--- config.mk ---
export PLATFORM = ihp-sg13g2
export DESIGN_NAME = uart_tx_fifo
export DESIGN_NICKNAME = d
export VERILOG_FILES = /design/src/rtl/uart_tx_fifo.sv
export SDC_FILE = /design/constraint.sdc
export NUM_CORES = 1
export LEC_CHECK = 0
export BUFFER_PORTS_ARGS = -buffer_cell sg13g2_buf_1
export CAP_MARGIN = 40
export CORE_MARGIN = 25
export CORE_UTILIZATION = 40
export CTS_BUF_LIST = sg13g2_buf_4 sg13g2_buf_8 sg13g2_buf_16
export DETAILED_ROUTE_END_ITERATION = 8
export PLACE_DENSITY = 0.6
export SLEW_MARGIN = 0
export SYNTH_ARGS = -nofsm -noshare
export SYNTH_HDL_FRONTEND = slang
export SYNTH_SLANG_ARGS = --single-unit
--- constraint.sdc ---
create_clock -name clk -period 4.6 [get_ports clk]
set_input_delay 0.69 -clock clk [delete_from_list [all_inputs] [get_ports clk]]
set_output_delay 0.69 -clock clk [all_outputs]
set_load 0.01 [all_outputs]
--- src/rtl/uart_tx_fifo.sv ---
// UART transmitter with a ready/valid input FIFO, internal baud divider,
// runtime-selectable parity and stop-bit count; back-to-back frames are gapless.
module uart_tx_fifo #(
  parameter int unsigned DATA_WIDTH = 8,
  parameter int unsigned FIFO_DEPTH = 4,
  parameter int unsigned DIV_WIDTH  = 16
) (
  input  logic                          clk,
  input  logic                          reset,
  input  logic [DATA_WIDTH-1:0]         s_data,
  input  logic                          s_valid,
  output logic                          s_ready,
  input  logic [DIV_WIDTH-1:0]          baud_div,
  input  logic [1:0]                    parity_mode,
  input  logic                          two_stop,
  output logic                          tx_serial,
  output logic                          tx_busy,
  output logic                          tx_done,
  output logic [$clog2(FIFO_DEPTH):0]   fifo_count
);

  localparam int unsigned AW = $clog2(FIFO_DEPTH);
  localparam int unsigned BW = $clog2(DATA_WIDTH + 1);
  localparam logic [BW-1:0] LAST_BIT = BW'(DATA_WIDTH - 1);
  localparam logic [AW:0]   FULL     = (AW + 1)'(FIFO_DEPTH);

  typedef enum logic [2:0] {IDLE, START, DATA, PARITY, STOP} state_t;

  state_t                 state;
  logic [DATA_WIDTH-1:0]  mem [FIFO_DEPTH];
  logic [AW-1:0]          wr_ptr;
  logic [AW-1:0]          rd_ptr;
  logic                   push;
  logic                   pop;
  logic                   fifo_empty;
  logic                   bit_end;
  logic                   frame_end;
  logic [DIV_WIDTH-1:0]   div_q;
  logic [DIV_WIDTH-1:0]   div_cnt;
  logic [DATA_WIDTH-1:0]  shreg;
  logic [BW-1:0]          bit_idx;
  logic                   par_en;
  logic                   par_bit;
  logic                   two_stop_q;
  logic                   stop_second;

  assign s_ready    = (fifo_count != FULL);
  assign fifo_empty = (fifo_count == '0);
  assign push       = s_valid && s_ready;
  assign bit_end    = (div_cnt == div_q - DIV_WIDTH'(1));
  assign frame_end  = (state == STOP) && bit_end && (!two_stop_q || stop_second);
  assign pop        = !fifo_empty && ((state == IDLE) || frame_end);

  always_ff @(posedge clk) begin
    if (push) mem[wr_ptr] <= s_data;
  end

  always_ff @(posedge clk) begin
    if (reset) begin
      wr_ptr     <= '0;
      rd_ptr     <= '0;
      fifo_count <= '0;
    end else begin
      if (push) wr_ptr <= wr_ptr + AW'(1);
      if (pop)  rd_ptr <= rd_ptr + AW'(1);
      case ({push, pop})
        2'b10:   fifo_count <= fifo_count + (AW + 1)'(1);
        2'b01:   fifo_count <= fifo_count - (AW + 1)'(1);
        default: ;
      endcase
    end
  end

  always_ff @(posedge clk) begin
    if (reset) begin
      state       <= IDLE;
      tx_serial   <= 1'b1;
      tx_busy     <= 1'b0;
      tx_done     <= 1'b0;
      div_q       <= DIV_WIDTH'(1);
      div_cnt     <= '0;
      shreg       <= '0;
      bit_idx     <= '0;
      par_en      <= 1'b0;
      par_bit     <= 1'b0;
      two_stop_q  <= 1'b0;
      stop_second <= 1'b0;
    end else begin
      tx_done <= 1'b0;
      if (state != IDLE) div_cnt <= bit_end ? '0 : div_cnt + DIV_WIDTH'(1);

      case (state)
        IDLE: tx_serial <= 1'b1;
        START: begin
          if (bit_end) begin
            state     <= DATA;
            tx_serial <= shreg[0];
            shreg     <= shreg >> 1;
            bit_idx   <= '0;
          end
        end
        DATA: begin
          if (bit_end) begin
            if (bit_idx == LAST_BIT) begin
              stop_second <= 1'b0;
              if (par_en) begin
                state     <= PARITY;
                tx_serial <= par_bit;
              end else begin
                state     <= STOP;
                tx_serial <= 1'b1;
              end
            end else begin
              bit_idx   <= bit_idx + BW'(1);
              tx_serial <= shreg[0];
              shreg     <= shreg >> 1;
            end
          end
        end
        PARITY: begin
          if (bit_end) begin
            state     <= STOP;
            tx_serial <= 1'b1;
          end
        end
        STOP: begin
          if (bit_end) begin
            if (frame_end) begin
              tx_done   <= 1'b1;
              state     <= IDLE;
              tx_busy   <= 1'b0;
              tx_serial <= 1'b1;
            end else begin
              stop_second <= 1'b1;
            end
          end
        end
        default: state <= IDLE;
      endcase

      // A pop (from IDLE or the last stop cycle) overrides the case above,
      // which is what makes back-to-back frames start with no idle cycle.
      if (pop) begin
        state       <= START;
        tx_serial   <= 1'b0;
        tx_busy     <= 1'b1;
        div_cnt     <= '0;
        shreg       <= mem[rd_ptr];
        div_q       <= (baud_div == '0) ? DIV_WIDTH'(1) : baud_div;
        par_en      <= (parity_mode == 2'd1) || (parity_mode == 2'd2);
        par_bit     <= (^mem[rd_ptr]) ^ (parity_mode == 2'd2);
        two_stop_q  <= two_stop;
        stop_second <= 1'b0;
      end
    end
  end

endmodule

--- ihp-sg13g2_excerpts/config.mk ---
# Excerpt of ihp-sg13g2/config.mk
# The design's config.mk overrides what is set with ?=.
export DONT_USE_CELLS += \
sg13g2_lgcp_1 \
sg13g2_sighold \
sg13g2_slgcp_1 \
sg13g2_dfrbp_2
export IO_PLACER_V ?= Metal2
export IO_PLACER_H ?= Metal3
export MIN_ROUTING_LAYER    ?= Metal2
export MAX_ROUTING_LAYER    ?= Metal5
--- ihp-sg13g2_excerpts/tech.lef ---
# Excerpt of ihp-sg13g2/lef/sg13g2_tech.lef
LAYER Metal1
  TYPE ROUTING ;
  DIRECTION HORIZONTAL ;
  PITCH 0.42 ;
  WIDTH 0.16 ;
END Metal1
LAYER Metal2
  TYPE ROUTING ;
  DIRECTION VERTICAL ;
  PITCH 0.48 ;
  WIDTH 0.20 ;
END Metal2
LAYER Metal3
  TYPE ROUTING ;
  DIRECTION HORIZONTAL ;
  PITCH 0.42 ;
  WIDTH 0.20 ;
END Metal3
LAYER Metal4
  TYPE ROUTING ;
  DIRECTION VERTICAL ;
  PITCH 0.48 ;
  WIDTH 0.20 ;
END Metal4
LAYER Metal5
  TYPE ROUTING ;
  DIRECTION HORIZONTAL ;
  PITCH 0.42 ;
  WIDTH 0.20 ;
END Metal5
# Excerpt of ihp-sg13g2/lef/sg13g2_stdcell.lef
SITE CoreSite
  CLASS CORE ;
  SIZE 0.48 BY 3.78 ;
END CoreSite
--- ihp-sg13g2_excerpts/setRC.tcl ---
# Excerpt of ihp-sg13g2/setRC.tcl
# Resistance in kohm and capacitance in pF, per um of wire. Final timing uses extracted values instead.
set_layer_rc -layer Metal2 -resistance 2.53519E-03 -capacitance 1.69121E-04
set_layer_rc -layer Metal3 -resistance 1.54329E-03 -capacitance 1.82832E-04
set_layer_rc -layer Metal4 -resistance 6.31424E-04 -capacitance 1.66454E-04
set_layer_rc -layer Metal5 -resistance 6.84051E-04 -capacitance 8.57431E-05
set_wire_rc -signal -resistance 2.07259E-03 -capacitance 1.73072E-04
set_wire_rc -clock -resistance 2.48603E-03 -capacitance 1.44812E-04
--- ihp-sg13g2_excerpts/cells.lib ---
/* Parts of the Liberty data used for synthesis and timing (excerpt, values as in the source). It
   holds, for a selection of cell families, the type with the most instances after synthesis of run
   1. Some cells of the worst setup path after synthesis of run 1 are included. Delay tables are
   given for some arcs of that path. Further tables are examples, with their first few index points
   only. Other cells, attributes and tables are omitted. */
/* ihp-sg13g2/lib/sg13g2_stdcell_typ_1p20V_25C.lib */
library (sg13g2_stdcell_typ_1p20V_25C) {
  delay_model : table_lookup;
  capacitive_load_unit (1,pf);
  leakage_power_unit : "1pW";
  time_unit : "1ns";
  voltage_unit : "1V";
  nom_temperature : 25;
  nom_voltage : 1.2;
  operating_conditions (sg13g2_stdcell_typ_1p20V_25C) {
    process : 1;
    temperature : 25;
    voltage : 1.2;
  }
  lu_table_template (TIMING_DELAY_7x7ds1) {
    variable_1 : input_net_transition;
    variable_2 : total_output_net_capacitance;
  }
  power_lut_template (passive_POWER_7x1ds1) {
    variable_1 : input_transition_time;
  }
  cell (sg13g2_a21oi_1) {
    area : 9.072;
    cell_leakage_power : 114.477;
    pin (Y) {
      direction : "output";
      function : "!((A1*A2)+B1)";
      max_capacitance : 0.3;
    }
    pin (A1) {
      direction : "input";
      capacitance : 0.00301392;
    }
    pin (A2) {
      direction : "input";
      capacitance : 0.00304949;
    }
    pin (B1) {
      direction : "input";
      capacitance : 0.00287829;
    }
  }
  cell (sg13g2_buf_2) {
    area : 9.072;
    pin (X) {
      direction : "output";
      function : "A";
      max_capacitance : 0.6;
      timing () {
        related_pin : "A";
        timing_sense : positive_unate;
        timing_type : combinational;
        cell_fall (TIMING_DELAY_7x7ds1) {
          index_1 ("0.0186, 0.0966, 0.174, 0.3294, 0.6408, 1.263, 2.5074");
          index_2 ("0.001, 0.0468, 0.078, 0.1296, 0.216, 0.36, 0.6");
          values ( \
            "0.0610477, 0.122568, 0.157706, 0.215185, 0.311077, 0.470558, 0.736255", \
            "0.0973287, 0.160149, 0.195372, 0.252816, 0.348678, 0.508213, 0.773823", \
            "0.121182, 0.185907, 0.221283, 0.278717, 0.374545, 0.533945, 0.799671", \
            "0.154834, 0.224317, 0.259635, 0.317004, 0.4127, 0.572011, 0.837483", \
            "0.200369, 0.278554, 0.314848, 0.371552, 0.466412, 0.625818, 0.890958", \
            "0.25536, 0.348347, 0.386094, 0.442896, 0.537948, 0.696205, 0.961124", \
            "0.323575, 0.436744, 0.478766, 0.539276, 0.635419, 0.794093, 1.05872" \
          );
        }
      }
    }
    pin (A) {
      direction : "input";
      capacitance : 0.00261926;
    }
  }
  cell (sg13g2_dfrbpq_1) {
    area : 48.9888;
    cell_leakage_power : 510.516;
    pin (Q) {
      direction : "output";
      function : "IQ";
      max_capacitance : 0.3;
    }
    pin (CLK) {
      direction : "input";
      capacitance : 0.00276968;
      internal_power () {
        rise_power (passive_POWER_7x1ds1) {
          index_1 ("0.0186, 0.0966, 0.174");
          values ( \
            "0.0110468, 0.0106605, 0.0106869" \
          );
        }
      }
    }
    pin (D) {
      direction : "input";
      capacitance : 0.00141962;
    }
    pin (RESET_B) {
      direction : "input";
      capacitance : 0.00508666;
    }
    ff (IQ,IQN) {
      clear : "RESET_B'";
      clocked_on : "CLK";
      next_state : "D";
    }
  }
  cell (sg13g2_mux2_1) {
    area : 18.144;
    cell_leakage_power : 246.339;
    pin (X) {
      direction : "output";
      function : "(!S*A0)+(S*A1)";
      max_capacitance : 0.3;
    }
    pin (A0) {
      direction : "input";
      capacitance : 0.00278055;
    }
    pin (A1) {
      direction : "input";
      capacitance : 0.00288461;
    }
    pin (S) {
      direction : "input";
      capacitance : 0.00505031;
    }
  }
  cell (sg13g2_nand2_1) {
    area : 7.2576;
    cell_leakage_power : 81.2456;
    pin (Y) {
      direction : "output";
      function : "!(A*B)";
      max_capacitance : 0.3;
    }
    pin (A) {
      direction : "input";
      capacitance : 0.00288593;
    }
    pin (B) {
      direction : "input";
      capacitance : 0.00297812;
    }
  }
  cell (sg13g2_nor2_1) {
    area : 7.2576;
    cell_leakage_power : 82.9235;
    pin (Y) {
      direction : "output";
      function : "!(A+B)";
      max_capacitance : 0.3;
    }
    pin (A) {
      direction : "input";
      capacitance : 0.00304068;
    }
    pin (B) {
      direction : "input";
      capacitance : 0.00291906;
    }
  }
  cell (sg13g2_nor4_2) {
    area : 21.7728;
    pin (Y) {
      direction : "output";
      function : "!(A+B+C+D)";
      max_capacitance : 0.6;
      timing () {
        related_pin : "A";
        timing_sense : negative_unate;
        timing_type : combinational;
        cell_rise (TIMING_DELAY_7x7ds1) {
          index_1 ("0.0186, 0.0966, 0.174, 0.3294, 0.6408, 1.263, 2.5074");
          index_2 ("0.001, 0.0468, 0.078, 0.1296, 0.216, 0.36, 0.6");
          values ( \
            "0.111204, 0.386114, 0.570494, 0.875226, 1.38517, 2.23498, 3.65122", \
            "0.13666, 0.41212, 0.597162, 0.9026, 1.41326, 2.26325, 3.67965", \
            "0.153314, 0.431654, 0.616906, 0.92241, 1.43355, 2.28362, 3.69974", \
            "0.175937, 0.465974, 0.651832, 0.95763, 1.47227, 2.31937, 3.73643", \
            "0.202236, 0.523651, 0.715443, 1.02435, 1.53574, 2.3867, 3.80406", \
            "0.226634, 0.61119, 0.819002, 1.14323, 1.66535, 2.51877, 3.93516", \
            "0.251214, 0.738489, 0.981652, 1.3404, 1.89618, 2.77534, 4.20275" \
          );
        }
      }
    }
    pin (A) {
      direction : "input";
      capacitance : 0.00575888;
    }
    pin (B) {
      direction : "input";
      capacitance : 0.00571716;
    }
    pin (C) {
      direction : "input";
      capacitance : 0.00567206;
    }
    pin (D) {
      direction : "input";
      capacitance : 0.00553397;
    }
  }
}
* Word-level counts from Yosys, hierarchy flattened
Memories as Yosys holds them, arrays and structs flattened. A register that Yosys moved wholly into a read port is not among the register bits.
Cells that the tools add are included.
** Operators by class
- Add/subtract/negate cells :: 7
- Multipliers :: 0
- Div/mod/pow operators :: 0
- $lt $le $gt $ge :: 0
- Equality and inequality tests :: 27
- Shifts and indexed selects :: 0
- Muxes and demuxes :: 44
- Bitwise gates (word level) :: 4
- Reduce and logical (&&, ||, !) cells :: 31
** Operators with widths (number)
- two-way mux 16 bit :: 2
- two-way mux 8 bit :: 4
- inequality test 3 bit (second input constant) :: 8
- two-way mux 3 bit :: 7
- two-way mux 1 bit :: 20
- inequality test 2 bit (second input constant) :: 9
- adder 16 x 1 -> 16 bit (second input constant) :: 1
- == test 16 bit :: 1
- zero test 16 bit :: 1
- one-hot mux 8 bit (2 select lines) :: 1
- subtractor 16 x 1 -> 16 bit (second input constant) :: 1
- one-hot mux 3 bit (5 select lines) :: 1
- AND reduction 7 bit :: 2
- two-way mux 4 bit :: 3
- nonzero test 2 bit :: 6
- one-hot mux 4 bit (2 select lines) :: 1
- AND reduction 4 bit :: 2
- XOR reduction 8 bit :: 1
- == test 3 x 2 -> 1 bit (second input constant) :: 2
- zero test 3 bit :: 2
- one-hot mux 3 bit (2 select lines) :: 1
- AND reduction 6 bit :: 1
- nonzero test 3 bit :: 2
- nonzero test 6 bit :: 1
- 21 further kinds :: 33
** Storage, ports and cells
- Register bits after elaboration :: 61
- Latch bits :: 0
- RAM bits :: 32
- Bits in read-only memories :: 0
- Bits of input ports :: 30
- Output and inout bits :: 7
- Logic and storage cells :: 130
- Memories kept :: 1
** Memories
- mem :: depth 4, bits a word 8, read ports 1, clocked after memory_dff 1, wr ports 1, line 30 : logic [DATA_WIDTH-1:0] mem [FIFO_DEPTH];

* Longest topological paths before layout
Gate-level depths: netlist of run 1.
- Depth in word-level cells :: 8
- Gate-level depth with buffers :: 13
- Depth with buffers taken out :: 8

* Least setup slack after synthesis of run 1
OpenSTA, ideal clock, no wires.
- Kind :: register to register
- Start :: register div_q[3]
- End :: register state[0]
- Library setup time :: 0.117 ns
- Arrival :: 1.711 ns
- Required time :: 4.483 ns
- Slack :: 2.773 ns
- Stages on the path, launching flop included :: 12
- Path buffers :: 3
- Period minus slack after synthesis :: 1.827 ns
- Cells stage by stage :: dfrbpq_1 buf_8 nor4_2 and4_1 mux2_2 a221oi_1 nand4_1 buf_2 a21o_1 buf_4 a221oi_1 a21o_1
** Between the ends
- Word-level cells in the longest chain between the ends :: 8
- Elaborated cells between the ends (all ways) :: 15
- Those cells by class :: add/sub (1); eq/ne (8); mux (1); reduce/logical (5)
** Ends and longest elaborated chain
- from (decl) :: line 38 : logic [DIV_WIDTH-1:0] div_q;
- from (signal assigned) :: line 149 : div_q <= (baud_div == '0) ? DIV_WIDTH'(1) : baud_div;
- subtractor 16 x 1 -> 16 bit (*) :: line 50 : assign bit_end = (div_cnt == div_q - DIV_WIDTH'(1));
- == test 16 bit (*) :: line 50
- logical AND 1 bit (2 in a row) :: line 51 : assign frame_end = (state == STOP) && bit_end && (!two_stop_q || stop_second);
- logical OR 1 bit :: line 52 : assign pop = !fifo_empty && ((state == IDLE) || frame_end);
- logical AND 1 bit :: line 52
- inequality test 3 bit (no line) / inequality test 2 bit (equally long branches)
- AND reduction 7 bit (no line)
- to (signal assigned) :: line 76 : state <= IDLE;
- to (signal assigned) :: line 96 : state <= DATA;
- to (signal assigned) :: line 107 : state <= PARITY;
- to (decl) :: line 29 : state_t state;
Mark *: on every way between the ends. The rest lies on a longest branch, timed or not.
A chain may end at the register's enable or synchronous reset.

* Worst setup path in the final report of run 1
- Start :: register div_q[3]
- End :: register shreg[3]
** Between the ends
- Word-level cells in the longest chain between the ends :: 8
- Elaborated cells between the ends (all ways) :: 12
- Those cells by class :: add/sub (1); eq/ne (4); mux (1); reduce/logical (6)
** Ends and longest elaborated chain
- subtractor 16 x 1 -> 16 bit (*) :: line 50
- == test 16 bit (*) :: line 50
- logical AND 1 bit (2 in a row) :: line 51
- logical OR 1 bit :: line 52
- logical AND 1 bit :: line 52
- inequality test 3 bit (no line) / nonzero test 3 bit (equally long branches)
- AND reduction 4 bit (no line)
- to (signal assigned) :: line 98 : shreg <= shreg >> 1;
- to (signal assigned) :: line 116 : shreg <= shreg >> 1;
- to (signal assigned) :: line 148 : shreg <= mem[rd_ptr];
- to (decl) :: line 40 : logic [DATA_WIDTH-1:0] shreg;
Marked as above.

* Use of the excerpt's cells after synthesis of run 1
** Cells by type
- dfrbpq_1 :: number 95, total area 4653.9 sq um
- nand2_1 :: number 61, total area 442.7 sq um
- nor2_1 :: number 51, total area 370.1 sq um
- a21oi_1 :: number 44, total area 399.2 sq um
- mux2_1 :: number 42, total area 762.0 sq um
- buf_2 :: number 5, total area 45.4 sq um
- nor4_2 :: number 3, total area 65.3 sq um
- other types (32) :: number 249, total area 2973.7 sq um
- total :: number 550, total area 9712.4 sq um

* Worst setup path after synthesis of run 1, arc by arc
OpenSTA, ideal clock, no wires.
** Launch
- Kind :: register to register
- Clock arrival at the launching flip-flop :: 0.0000 ns
** Arcs
- dfrbpq_1 :: arc CLK->Q, transitions rise->fall, slew at the input 0.0000 ns, fanout 1, load capacitance 0.0084 pF, arc delay 0.1635 ns, output arrival 0.1635 ns
- buf_8 :: arc A->X, transitions fall->fall, slew at the input 0.0358 ns, fanout 6, load capacitance 0.0202 pF, arc delay 0.0780 ns, output arrival 0.2415 ns
- nor4_2 :: arc A->Y, transitions fall->rise, slew at the input 0.0237 ns, fanout 6, load capacitance 0.0174 pF, arc delay 0.2114 ns, output arrival 0.4528 ns
- and4_1 :: arc C->X, transitions rise->rise, slew at the input 0.2072 ns, fanout 2, load capacitance 0.0102 pF, arc delay 0.2278 ns, output arrival 0.6806 ns
- mux2_2 :: arc S->X, transitions rise->fall, slew at the input 0.0683 ns, fanout 2, load capacitance 0.0058 pF, arc delay 0.1895 ns, output arrival 0.8702 ns
- a221oi_1 :: arc A1->Y, transitions fall->rise, slew at the input 0.0414 ns, fanout 2, load capacitance 0.0057 pF, arc delay 0.1571 ns, output arrival 1.0272 ns
- nand4_1 :: arc D->Y, transitions rise->fall, slew at the input 0.1411 ns, fanout 1, load capacitance 0.0026 pF, arc delay 0.1320 ns, output arrival 1.1592 ns
- buf_2 :: arc A->X, transitions fall->fall, slew at the input 0.0812 ns, fanout 5, load capacitance 0.0173 pF, arc delay 0.1124 ns, output arrival 1.2716 ns
- a21o_1 :: arc A2->X, transitions fall->fall, slew at the input 0.0410 ns, fanout 2, load capacitance 0.0061 pF, arc delay 0.1243 ns, output arrival 1.3960 ns
- buf_4 :: arc A->X, transitions fall->fall, slew at the input 0.0371 ns, fanout 10, load capacitance 0.0339 pF, arc delay 0.0942 ns, output arrival 1.4901 ns
- a221oi_1 :: arc A1->Y, transitions fall->rise, slew at the input 0.0408 ns, fanout 1, load capacitance 0.0027 pF, arc delay 0.1301 ns, output arrival 1.6202 ns
- a21o_1 :: arc B1->X, transitions rise->rise, slew at the input 0.1053 ns, fanout 1, load capacitance 0.0014 pF, arc delay 0.0906 ns, output arrival 1.7108 ns
** End of the path
- Arrival :: 1.7108 ns
- Required time :: 4.4833 ns
- Slack :: 2.7725 ns

==> results.md, run 1 <==
* CP Launch Point: div_q[3]$_SDFFE_PP0P_
* Clk root buf: buf_8
* Hold Path End: bit_idx[3]$_SDFFE_PP0P_
* Fin. max-slew vios at 0
* R2R Path Start: div_q[3]$_SDFFE_PP0P_
* Die Span Y at 206 um
* Routed vias/inst at 5.87
* Status: finished, violations left
* Count of different cell masters after synthesis at 39
* HP Start: bit_idx[3]$_SDFFE_PP0P_
* Cts hold-fix bufs at 0
* Layout cell share with drive strength beyond 1 at 4.57%
* P_leak at 0.827 uW
* Clock-pin slew on the worst setup and hold paths at 30 ps
* Vias in the first global route at 4143
* Crit Path Category: flop to flop
* FP Rows at 40
* Max-fanout violation count at 1
* Final setup vio count at 0
* Insertion delay to the later sink of the worst-skew pair at 300 ps
* FF-to-FF End: shreg[3]$_SDFFE_PP0P_
* Cell Pwr Density at 264 nW/um^2
* # H-tree levels at 4
* Hold WC Path Type: flop to flop
* All-Layer GR Usage at 5.50%
* Max Root-Sink Buffers at 2
* Hold Violations, Final at 0
* DP HPWL at 13.1 mm
* Final ANT Viol Nets at 0
* Mapped Cells at 550
* CP startpoint kind: flop
* Routed len/inst at 24.6 um
* Reg2reg setup slack at 2080 ps
* Slew @ Worst Pin at 937 ps
* Tap Cells at 0
* CP arrival at 2690 ps
* Unrepaired setup endpoints after global routing: false
* Slew Limit Headroom at 62.6%
* Total inserted antenna cells at 0
* Top FF cell, synth: dfrbpq_1
* Syn_area_per_cell at 17.7 sq um
* Most frequent cells in the layout: dfrbpq_1 (95), tiehi (95), nand2_1 (61)
* Post_cts resized at 0
* Number of antenna violations at the first check in global routing at 0
* First-pass GRT wire length at 26.5 mm
* Drt drc at 0
* CP max FO at 8
* Final setup TNS at 0 ps
* #FFs+latches synth at 95
* WHS Path Cells at 2
* Register area share after synthesis at 47.9%
* Die area at 42400 sq um
* Violated checks: max-fanout violations
* Io pins at 37
* Final Critical Period at 2520 ps
* Total wire length at 16.7 mm
* Max Clock Skew at 4.78 ps
* F_max at 397 MHz
* Max-Cap Viols at 0
* Mapped cell area at 9710 sq um
* Die W at 206 um
* Largest net degree at the start of global routing at 17
* Area delta synth->final at 14.2%
* DRT iter0 DRCs at 137
* Peak VDD IR at 0.00661 V
* # port buffers at 36
* Core Box Area at 23400 sq um
* Total global routing overflow at 0
* Worst setup EP type: flop
* Postcts setup bufs at 0
* Final Net Count at 710
* CTS tree: done
* Num CTS Buffers at 17
* Post-layout power at 2930 uW
* RePlAce Congestion at 0.486
* Ys Warns at 1
* WP data required at 4770 ps
* Vias post-DR at 3985
* Clk sinks at 95
* Initial core utilization at 41.4%
* Period utilisation layout at 54.8%
* Worst Reg2Reg Path Length in Cells at 11
* DRT Pass-1 Iters at 4
==> cell type report <==
| cell class | instances | area [sq um] |
|---|---|---|
| inverters | 22 | 123 |
| clock buffers | 17 | 749 |
| multi-input cells | 393 | 4460 |
| clock inverters | 1 | 5.44 |
| tie cells | 95 | 689 |
| repair buffers | 56 | 406 |
| flip-flops and latches | 95 | 4650 |
| fillers | 1359 | 12400 |
==> worst max-delay path, cell delays in order, from the launching register on <==
cell	delay [ps]
dfrbpq_1	220
nor4_2	280
and4_1	250
mux2_1	190
a221oi_1	190
nand4_1	310
a21o_1	240
buf_1	190
buf_1	180
buf_1	170
o21ai_1	120
a21oi_1	50
==> power by group <==
part / switching, uW / internal (uW) / total, uW
Combinational: 350 / 335 / 685
Sequential: 102 / 1370 / 1480
Clock: 244 / 521 / 765
==> state kept, by name, summed over array words and instances (netlist names), named ones only <==
signal and flops:
rd_ptr 2, shreg 8, stop_second 1, two_stop_q 1, div_q 16, state 3, tx_done 1, wr_ptr 2
tx_serial 1, bit_idx 4, mem 32, fifo_count 3, par_bit 1, tx_busy 1, par_en 1, div_cnt 16
==> worst max path at each step <==
stage	endpoint	slack (ps)
2_1_floorplan	state[0]$_SDFFE_PP0P_	2770
3_3_place_gp	shreg[4]$_SDFFE_PP0P_	2200
3_5_place_dp	shreg[3]$_SDFFE_PP0P_	2080
4_1_cts	shreg[3]$_SDFFE_PP0P_	2060
5_1_grt	shreg[3]$_SDFFE_PP0P_	1860
6_report	shreg[3]$_SDFFE_PP0P_	2080
==> synth_stat cells, types with 9 or more instances <==
cell,n,share of area [%]
nand2b_1,10,0.93
nor2b_1,12,1.1
nor4_1,9,1.0
nor3_1,15,1.4
a21oi_1,44,4.1
xnor2_1,19,2.8
nand4_1,14,1.6
buf_1,19,1.4
dfrbpq_1,95,48
nand3_1,10,0.93
inv_1,20,1.1
nor2_1,51,3.8
mux2_1,42,7.8
o21ai_1,22,2.1
xor2_1,18,2.7
nand2_1,61,4.6
==> routing by layer <==
metal	global-route usage (%)	routed length, um	vias up	part of all wire [%]
Metal1	-	-	2139	-
Metal2	14.3	9410	1777	56
Metal3	8.12	6870	69	41
Metal4	0.282	401	0	2.4
Metal5	0	0	-	0
==> through the flow <==
stage	worst slack (ps)	instance area, sq um	utilization (%)	hold slack (ps)	instances
floorplan	2770	10400	-	258	644
global placement	2200	10300	44.1	273	661
detailed placement	2080	10300	44.1	278	661
CTS	2060	11100	47.3	285	679
global route	1860	11100	47.3	305	679
finish	2080	11100	47.3	283	679
==> logic make-up (layout without fill, tap and decap cells) <==
family | after synthesis | in the layout | synth area share [%]
AOI/OAI and AO/OA | 81 | 81 | 8.22
xor gates and xnor gates | 37 | 37 | 5.53
muxes | 52 | 52 | 11.4
other | 1 | 95 | 0.0747
buffers and inverters | 61 | 96 | 6.05
and+or+nand+nor | 223 | 223 | 20.8
DFF | 95 | 95 | 47.9
(Power assumes the default switching activity.)
==> run 2, diff against run 1 <==
- ABC_AREA: unset -> 1
- PLACE_DENSITY: 0.6 -> 0.62
- clock period: 4.6 -> 2.1 ns (I/O delays scaled with it)
==> results.md, run 2 <==
* Status: finished, violations left
* Violated checks: max-fanout violations, negative setup slack
* Metal2 wire length at 9.72 mm (+3.2%)
* Cell Pwr Density at 572 nW/um^2 (+120%)
* Clk sinks at 95 (unchanged)
* Worst setup EP type: flop
* Synth top cells by count: nand2_1 (117), dfrbpq_1 (95), inv_1 (69), o21ai_1 (68), a21oi_1 (61)
* Slew @ Worst Pin at 274 ps (-663 ps)
* Clock-pin slew on the worst setup and hold paths at 30 ps (about the same)
* Max Root-Sink Buffers at 2 (unchanged)
* Syn_area_per_cell at 14.8 sq um (-16%)
* Drt drc at 0 (unchanged)
* CP arrival at 2430 ps (-260 ps)
* Unrepaired setup endpoints after global routing: true
* Vias post-DR at 4563 (+15%)
* DP HPWL at 13.3 mm (+1.1%)
* Final ANT Viol Nets at 0 (unchanged)
* Most common library cell in the layout ignoring fill and taps: buf_1
* Routed vias/inst at 5.26 (-10%)
* Crit Path Category: flop to flop
* Hold Path End: two_stop_q$_SDFFE_PP0P_
* Mapped cell area at 9280 sq um (-4.5%)
* Die area at 40900 sq um (-3.4%)
* Synth top area share at 50.2% (+2.3 points)
* Fin. max-slew vios at 0 (unchanged)
* Total wire length at 17.3 mm (+3.9%)
* F_max at 444 MHz (+12%)
* #FFs+latches synth at 95 (unchanged)
* Top FF cell, synth: dfrbpq_1
* Vias in the first global route at 4583 (+11%)
* Slew Limit Headroom at 89.1% (+26 points)
* Area leader, netlist: dfrbpq_1
* Metal4 wire len at 665 um (+66%)
* Insertion delay to the later sink of the worst-skew pair at 300 ps (about the same)
* Final setup vio count at 56 (+56)
* Placed cells at 813 (+23%)
* Worst Setup Slack, final at -151 ps (-2230 ps)
* Largest net degree at the start of global routing at 17 (unchanged)
* Tap Cells at 0 (unchanged)
* Register area share after synthesis at 50.2% (+2.3 points)
* FP Rows at 39 (-2.5%)
* Top-count cell post-synth: nand2_1
* Num CTS Buffers at 17 (unchanged)
* Compound-Gate Fraction of Synth Area at 13.0% (+4.8 points)
* CTS tree: done
* Largest regs: mem (32), div_cnt (16), div_q (16)
* Io pins at 37 (unchanged)
* Number of antenna violations at the first check in global routing at 0 (unchanged)
* Crit path max-delay cell type: dfrbpq_2
* WL Metal3 at 6.96 mm (+1.2%)
* Layout cell share with drive strength beyond 1 at 12.7% (+8.1 points)
* Xor/xnor share of the synthesized area at 3.91% (-1.6 points)
* Die W at 202 um (-1.7%)
* Ys Warns at 1 (unchanged)
* Max reg flops at 32 (unchanged)
* Worst Reg2Reg Path Length in Cells at 21 (+10)
* HP Start: two_stop
* Routed len/inst at 20.0 um (-19%)
* DRT Pass-1 Iters at 4 (unchanged)
* FF-to-FF End: div_cnt[9]$_SDFFE_PP0P_
* Finished Layout Cells at 868 (+28%)
* Top cells by area, synth: dfrbpq_1 (50%), nand2_1 (9.2%), o21ai_1 (6.7%)
* Hold WC Path Type: input port to flop
* Mapped Cells at 626 (+14%)
* CP max FO at 8 (unchanged)
* Max-fanout violation count at 1 (unchanged)
* CP startpoint kind: flop
* Reg2reg setup slack at -150 ps (-2230 ps)
* Area delta synth->final at 29.3%
* Initial core utilization at 41.5% (+0.048 points)
* Clk root buf: buf_8
* Worst hold slack at 231 ps (-51.6 ps)
* Die Span Y at 202 um (-1.7%)
* Period utilisation layout at 107% (+52 points)
* WP data required at 2280 ps (-2490 ps)
* Main combinational cell family by area after synthesis: simple AND/OR/NAND/NOR gates
* Cts hold-fix bufs at 0 (unchanged)
* Max-Cap Viols at 0 (unchanged)
* # port buffers at 36 (unchanged)
* RePlAce Congestion at 0.471 (-3.0%)
* DP Area at 10600 sq um (+2.4%)
* Final Net Count at 885 (+25%)
* CP Cell Sequence: nor2_2, nand4_1, nor3_2, nand4_1, nor3_2, buf_1, buf_1, inv_1, nand2_1, xnor2_1, nand3_1, nor2_2, nand3_1, nand2_2, nand2_2, buf_8, inv_8, nor2_2, o21ai_1, buf_4, nor3_2
* Final setup TNS at -5620 ps (-5620 ps)
* Total inserted antenna cells at 0 (unchanged)
* Core Box Area at 22400 sq um (-4.6%)
* Layout filler cell count at 1291 (-5.0%)
* First-pass GRT wire length at 27.6 mm (+4.4%)
* Final Critical Period at 2250 ps (-271 ps)
* Total global routing overflow at 0 (unchanged)
* # H-tree levels at 4 (unchanged)
* All-Layer GR Usage at 5.72% (+0.22 points)
* DRT iter0 DRCs at 190 (+39%)
* R2R Path Start: div_q[0]$_SDFFE_PP1P_
* Post-synthesis mux area share at 1.56% (-9.8 points)
* WHS Path Cells at 3 (+1)
* Most frequent cells in the layout: buf_1 (119), nand2_1 (106), tiehi (95)
* P_leak at 0.711 uW (-14%)
* Peak VDD IR at 0.0133 V (+100%)
* Max Clock Skew at 3.36 ps (-1.43 ps)
* Reg with most FFs: mem
* Hold Violations, Final at 0 (unchanged)
* Count of different cell masters after synthesis at 33 (-15%)
* Area share of and/or/nand/nor cells after synthesis at 23.6% (+2.8 points)
* Max incr delay on CP at 180 ps (-130 ps)
* Post-route cell area at 12000 sq um (+8.1%)
## run 2: layout make-up
| cell class | count | area [sq um] | share of cell area (%) |
|---|---|---|---|
| Timing Repair Buffer | 144 | 1260 | 10.5 |
| Clock inverter | 15 | 81.6 | 0.681 |
| Clock buffer | 17 | 749 | 6.25 |
| Tie cell | 95 | 689 | 5.75 |
| Inverter | 72 | 425 | 3.54 |
| Multi-Input combinational cell | 430 | 4130 | 34.4 |
| Sequential cell | 95 | 4660 | 38.8 |
## run 2: per-layer routing
| metal | share of wire [%] | track usage (%) | up-vias |
|---|---|---|---|
| Metal4 | 3.8 | 0 | 0 |
| Metal5 | 0 | 0 | - |
| Metal1 | - | - | 2479 |
| Metal3 | 40 | 8.59 | 112 |
| Metal2 | 56 | 15.0 | 1972 |
## run 2: what timing repair did
action	4_1_cts	5_1_grt
gates resized for setup	60	24
pin swaps	23	17
setup buffers	22	10
setup endpoints to repair	58	61
## run 2: cells by family (layout without fill, tap and decap cells)
kind of cell              after synthesis  after routing
xor gates and xnor gates               25             25
AOI/OAI and AO/OA                     132            132
and+or+nand+nor                       265            265
DFF                                    95             95
muxes                                   8              8
other                                   1             95
buffers and inverters                 100            248
## run 2: worst max path at each step
stage | startpoint | end | slack (ps) | depth (start not counted)
floorplan | div_q[1]$_SDFFE_PP0P_ | bit_idx[1]$_SDFFE_PP0P_ | -50 | 22
global placement | div_q[0]$_SDFFE_PP1P_ | div_cnt[13]$_SDFFE_PP0P_ | -90 | 22
detailed placement | div_q[0]$_SDFFE_PP1P_ | shreg[1]$_SDFFE_PP0P_ | -180 | 23
CTS | div_q[1]$_SDFFE_PP0P_ | shreg[5]$_SDFFE_PP0P_ | -170 | 19
global route | div_q[0]$_SDFFE_PP1P_ | div_cnt[9]$_SDFFE_PP0P_ | -410 | 21
finish | div_q[0]$_SDFFE_PP1P_ | div_cnt[9]$_SDFFE_PP0P_ | -150 | 21
## run 2: critical path, delay by kind of cell (launching register included)
kind | cells | cell delay, ps
compound gates | 1 | 90
xor+xnor | 1 | 90
buf+inv | 6 | 530
flops | 1 | 180
simple gates | 13 | 1240
## run 2: metrics by stage
step / setup slack [ps] / power (uW) / utilization (%)
after global placement: -89.5 / 4800 / 47.3
after floorplan: -45.3 / 4410 / -
after global routing: -410 / 7220 / 53.6
after detailed placement: -181 / 4850 / 47.3
after CTS: -172 / 6830 / 53.1
final: -151 / 6860 / 53.6
## run 2: power by group
group | internal [uW] | switching [uW] | total [uW]
clock | 1160 | 568 | 1730
sequential | 3000 | 164 | 3170
combinational | 915 | 1050 | 1960
==> run 3, diff against run 2 <==
- REMOVE_ABC_BUFFERS: unset -> 1
==> results.md, run 3 (synthesized netlist as in run 2, its figures left out) <==
* Final Critical Period at 2350 ps (+100 ps)
* Drt drc at 0 (unchanged)
* Clock-pin slew on the worst setup and hold paths at 30 ps (about the same)
* Cell Pwr Density at 581 nW/um^2 (+1.5%)
* Vias post-DR at 4498 (-1.4%)
* First-pass GRT wire length at 27.6 mm (-0.11%)
* Final ANT Viol Nets at 0 (unchanged)
* Vias in the first global route at 4578 (-0.11%)
* Hold WC Path Type: input port to flop
* Max Root-Sink Buffers at 2 (unchanged)
* Reg with most FFs: mem
* Peak VDD IR at 0.0125 V (-5.5%)
* Insertion delay to the later sink of the worst-skew pair at 300 ps (about the same)
* Total global routing overflow at 0 (unchanged)
* CP max FO at 8 (unchanged)
* Largest regs: mem (32), div_cnt (16), div_q (16)
* CTS tree: done
* Most frequent cells in the layout: buf_1 (116), nand2_1 (99), tiehi (95)
* DP HPWL at 13.2 mm (-0.50%)
* Slew Limit Headroom at 86.4% (-2.7 points)
* Worst Setup Slack, final at -251 ps (-100 ps)
* Worst hold slack at 221 ps (-10.3 ps)
* Area delta synth->final at 28.6%
* Most common library cell in the layout ignoring fill and taps: buf_1
* P_leak at 0.715 uW (+0.67%)
* WP data required at 2280 ps (about the same)
* Placed cells at 811 (-0.25%)
* CP Cell Sequence: nor2_2, nand4_1, nor3_2, nand4_1, buf_2, nor3_2, nand3_1, buf_1, nand2_2, nand2_1, nand2b_1, nor2b_2, nand3_1, nand2_2, nand2_2, buf_8, buf_8, nor2_1, a21oi_1, nand2_2, nand2_2, nor2b_1
* Initial core utilization at 41.5% (unchanged)
* Fin. max-slew vios at 0 (unchanged)
* Layout filler cell count at 1281 (-0.77%)
* Final Net Count at 882 (-0.34%)
* Die area at 40900 sq um (unchanged)
* Crit Path Category: flop to flop
* Max-fanout violation count at 1 (unchanged)
* Most numerous cell on the critical path: nand2_2
* Clk sinks at 95 (unchanged)
* Period utilisation layout at 112% (+4.8 points)
* Status: finished, violations left
* Clk root buf: buf_8
* Number of antenna violations at the first check in global routing at 0 (unchanged)
* Cts hold-fix bufs at 0 (unchanged)
* Max incr delay on CP at 180 ps (about the same)
* DRT Pass-1 Iters at 4 (unchanged)
* Die Span Y at 202 um (unchanged)
* Total wire length at 17.0 mm (-1.9%)
* CP arrival at 2530 ps (+100 ps)
* Worst setup EP type: flop
* FP Rows at 39 (unchanged)
* RePlAce Congestion at 0.492 (+4.3%)
* Routed vias/inst at 5.29 (+0.54%)
* F_max at 425 MHz (-4.3%)
* Max Clock Skew at 7.54 ps (+4.19 ps)
* Hold Violations, Final at 0 (unchanged)
* Io pins at 37 (unchanged)
* # port buffers at 36 (unchanged)
* Tap Cells at 0 (unchanged)
* Crit path max-delay cell type: dfrbpq_2
* Unrepaired setup endpoints after global routing: true
* Layout cell share with drive strength beyond 1 at 12.2% (-0.45 points)
* DRT iter0 DRCs at 197 (+3.7%)
* Max-Cap Viols at 0 (unchanged)
* Routed len/inst at 20.0 um (about the same)
* Crit path max-delay family: simple AND/OR/NAND/NOR gates
* Num CTS Buffers at 17 (unchanged)
* Critical path buffers and inverters at 4 (-2)
* Finished Layout Cells at 851 (-2.0%)
* All-Layer GR Usage at 5.70% (-0.016 points)
* # H-tree levels at 4 (unchanged)
* Max reg flops at 32 (unchanged)
* CP startpoint kind: flop
* Core Box Area at 22400 sq um (unchanged)
* Die W at 202 um (unchanged)
* Violated checks: max-fanout violations, negative setup slack
* Slew @ Worst Pin at 342 ps (+68.2 ps)
* Largest net degree at the start of global routing at 17 (unchanged)
* Final setup TNS at -10730 ps (-5120 ps)
* Total inserted antenna cells at 0 (unchanged)
* Final setup vio count at 59 (+5.4%)
==> run 3: report_power, final <==
part           internal, uW  total [uW]  switching [uW]
combinational          1040        2080            1050
sequential             3010        3170             168
clock                  1140        1670             531
total                  5180        6930            1750
==> run 3: layout make-up <==
class | instances | area, sq um | share of cell area, %
tie cells | 95 | 689 | 5.78
inverters | 72 | 406 | 3.41
repair buffers | 141 | 1340 | 11.2
clock buffers | 17 | 749 | 6.28
flip-flops and latches | 95 | 4660 | 39.1
multi-input cells | 430 | 4080 | 34.2
clock inverters | 1 | 5.44 | 0.0456
==> run 3: repair_timing <==
action | 4_1_cts | 5_1_grt
pin swaps | 12 | 16
setup buffers | 17 | 12
endpoints found under the setup margin | 60 | 61
gates resized for setup | 53 | 24
==> run 3: worst reg2reg max path: stages, from the launching register on <==
cell	delay, ps
dfrbpq_2	180
nor2_2	60
nand4_1	170
nor3_2	150
nand4_1	140
buf_2	110
nor3_2	130
nand3_1	140
buf_1	110
nand2_2	30
nand2_1	50
nand2b_1	50
nor2b_2	120
nand3_1	120
nand2_2	60
nand2_2	100
buf_8	110
buf_8	80
nor2_1	80
a21oi_1	80
nand2_2	60
nand2_2	40
nor2b_1	50
==> run 3: worst paths after layout <==
path / depth (start not counted) / slack (ps) / endpoint / start
min: 3 / 220 / two_stop_q$_SDFFE_PP0P_ / two_stop
min reg2reg: 2 / 280 / bit_idx[3]$_SDFFE_PP0P_ / bit_idx[3]$_SDFFE_PP0P_
max: 22 / -250 / shreg[2]$_SDFFE_PP0P_ / div_q[1]$_SDFFE_PP0P_
max reg2reg: 22 / -250 / shreg[2]$_SDFFE_PP0P_ / div_q[1]$_SDFFE_PP0P_
==> run 3: routing by layer <==
metal	wire (um)	track usage [%]
Metal2	9750	14.7
Metal4	489	0.264
Metal3	6760	8.57
Metal5	0	0
==> run 3: metrics by stage <==
| stage | worst slack [ps] | util (%) | total power, uW | instance area, sq um |
|---|---|---|---|---|
| after detailed placement | -231 | 47.3 | 4870 | 10600 |
| after global routing | -468 | 53.3 | 7290 | 11900 |
| after CTS | -169 | 52.7 | 6880 | 11800 |
| final | -251 | 53.3 | 6930 | 11900 |
| after floorplan | -874 | - | 4280 | 9650 |
| after global placement | -198 | 47.3 | 4830 | 10600 |
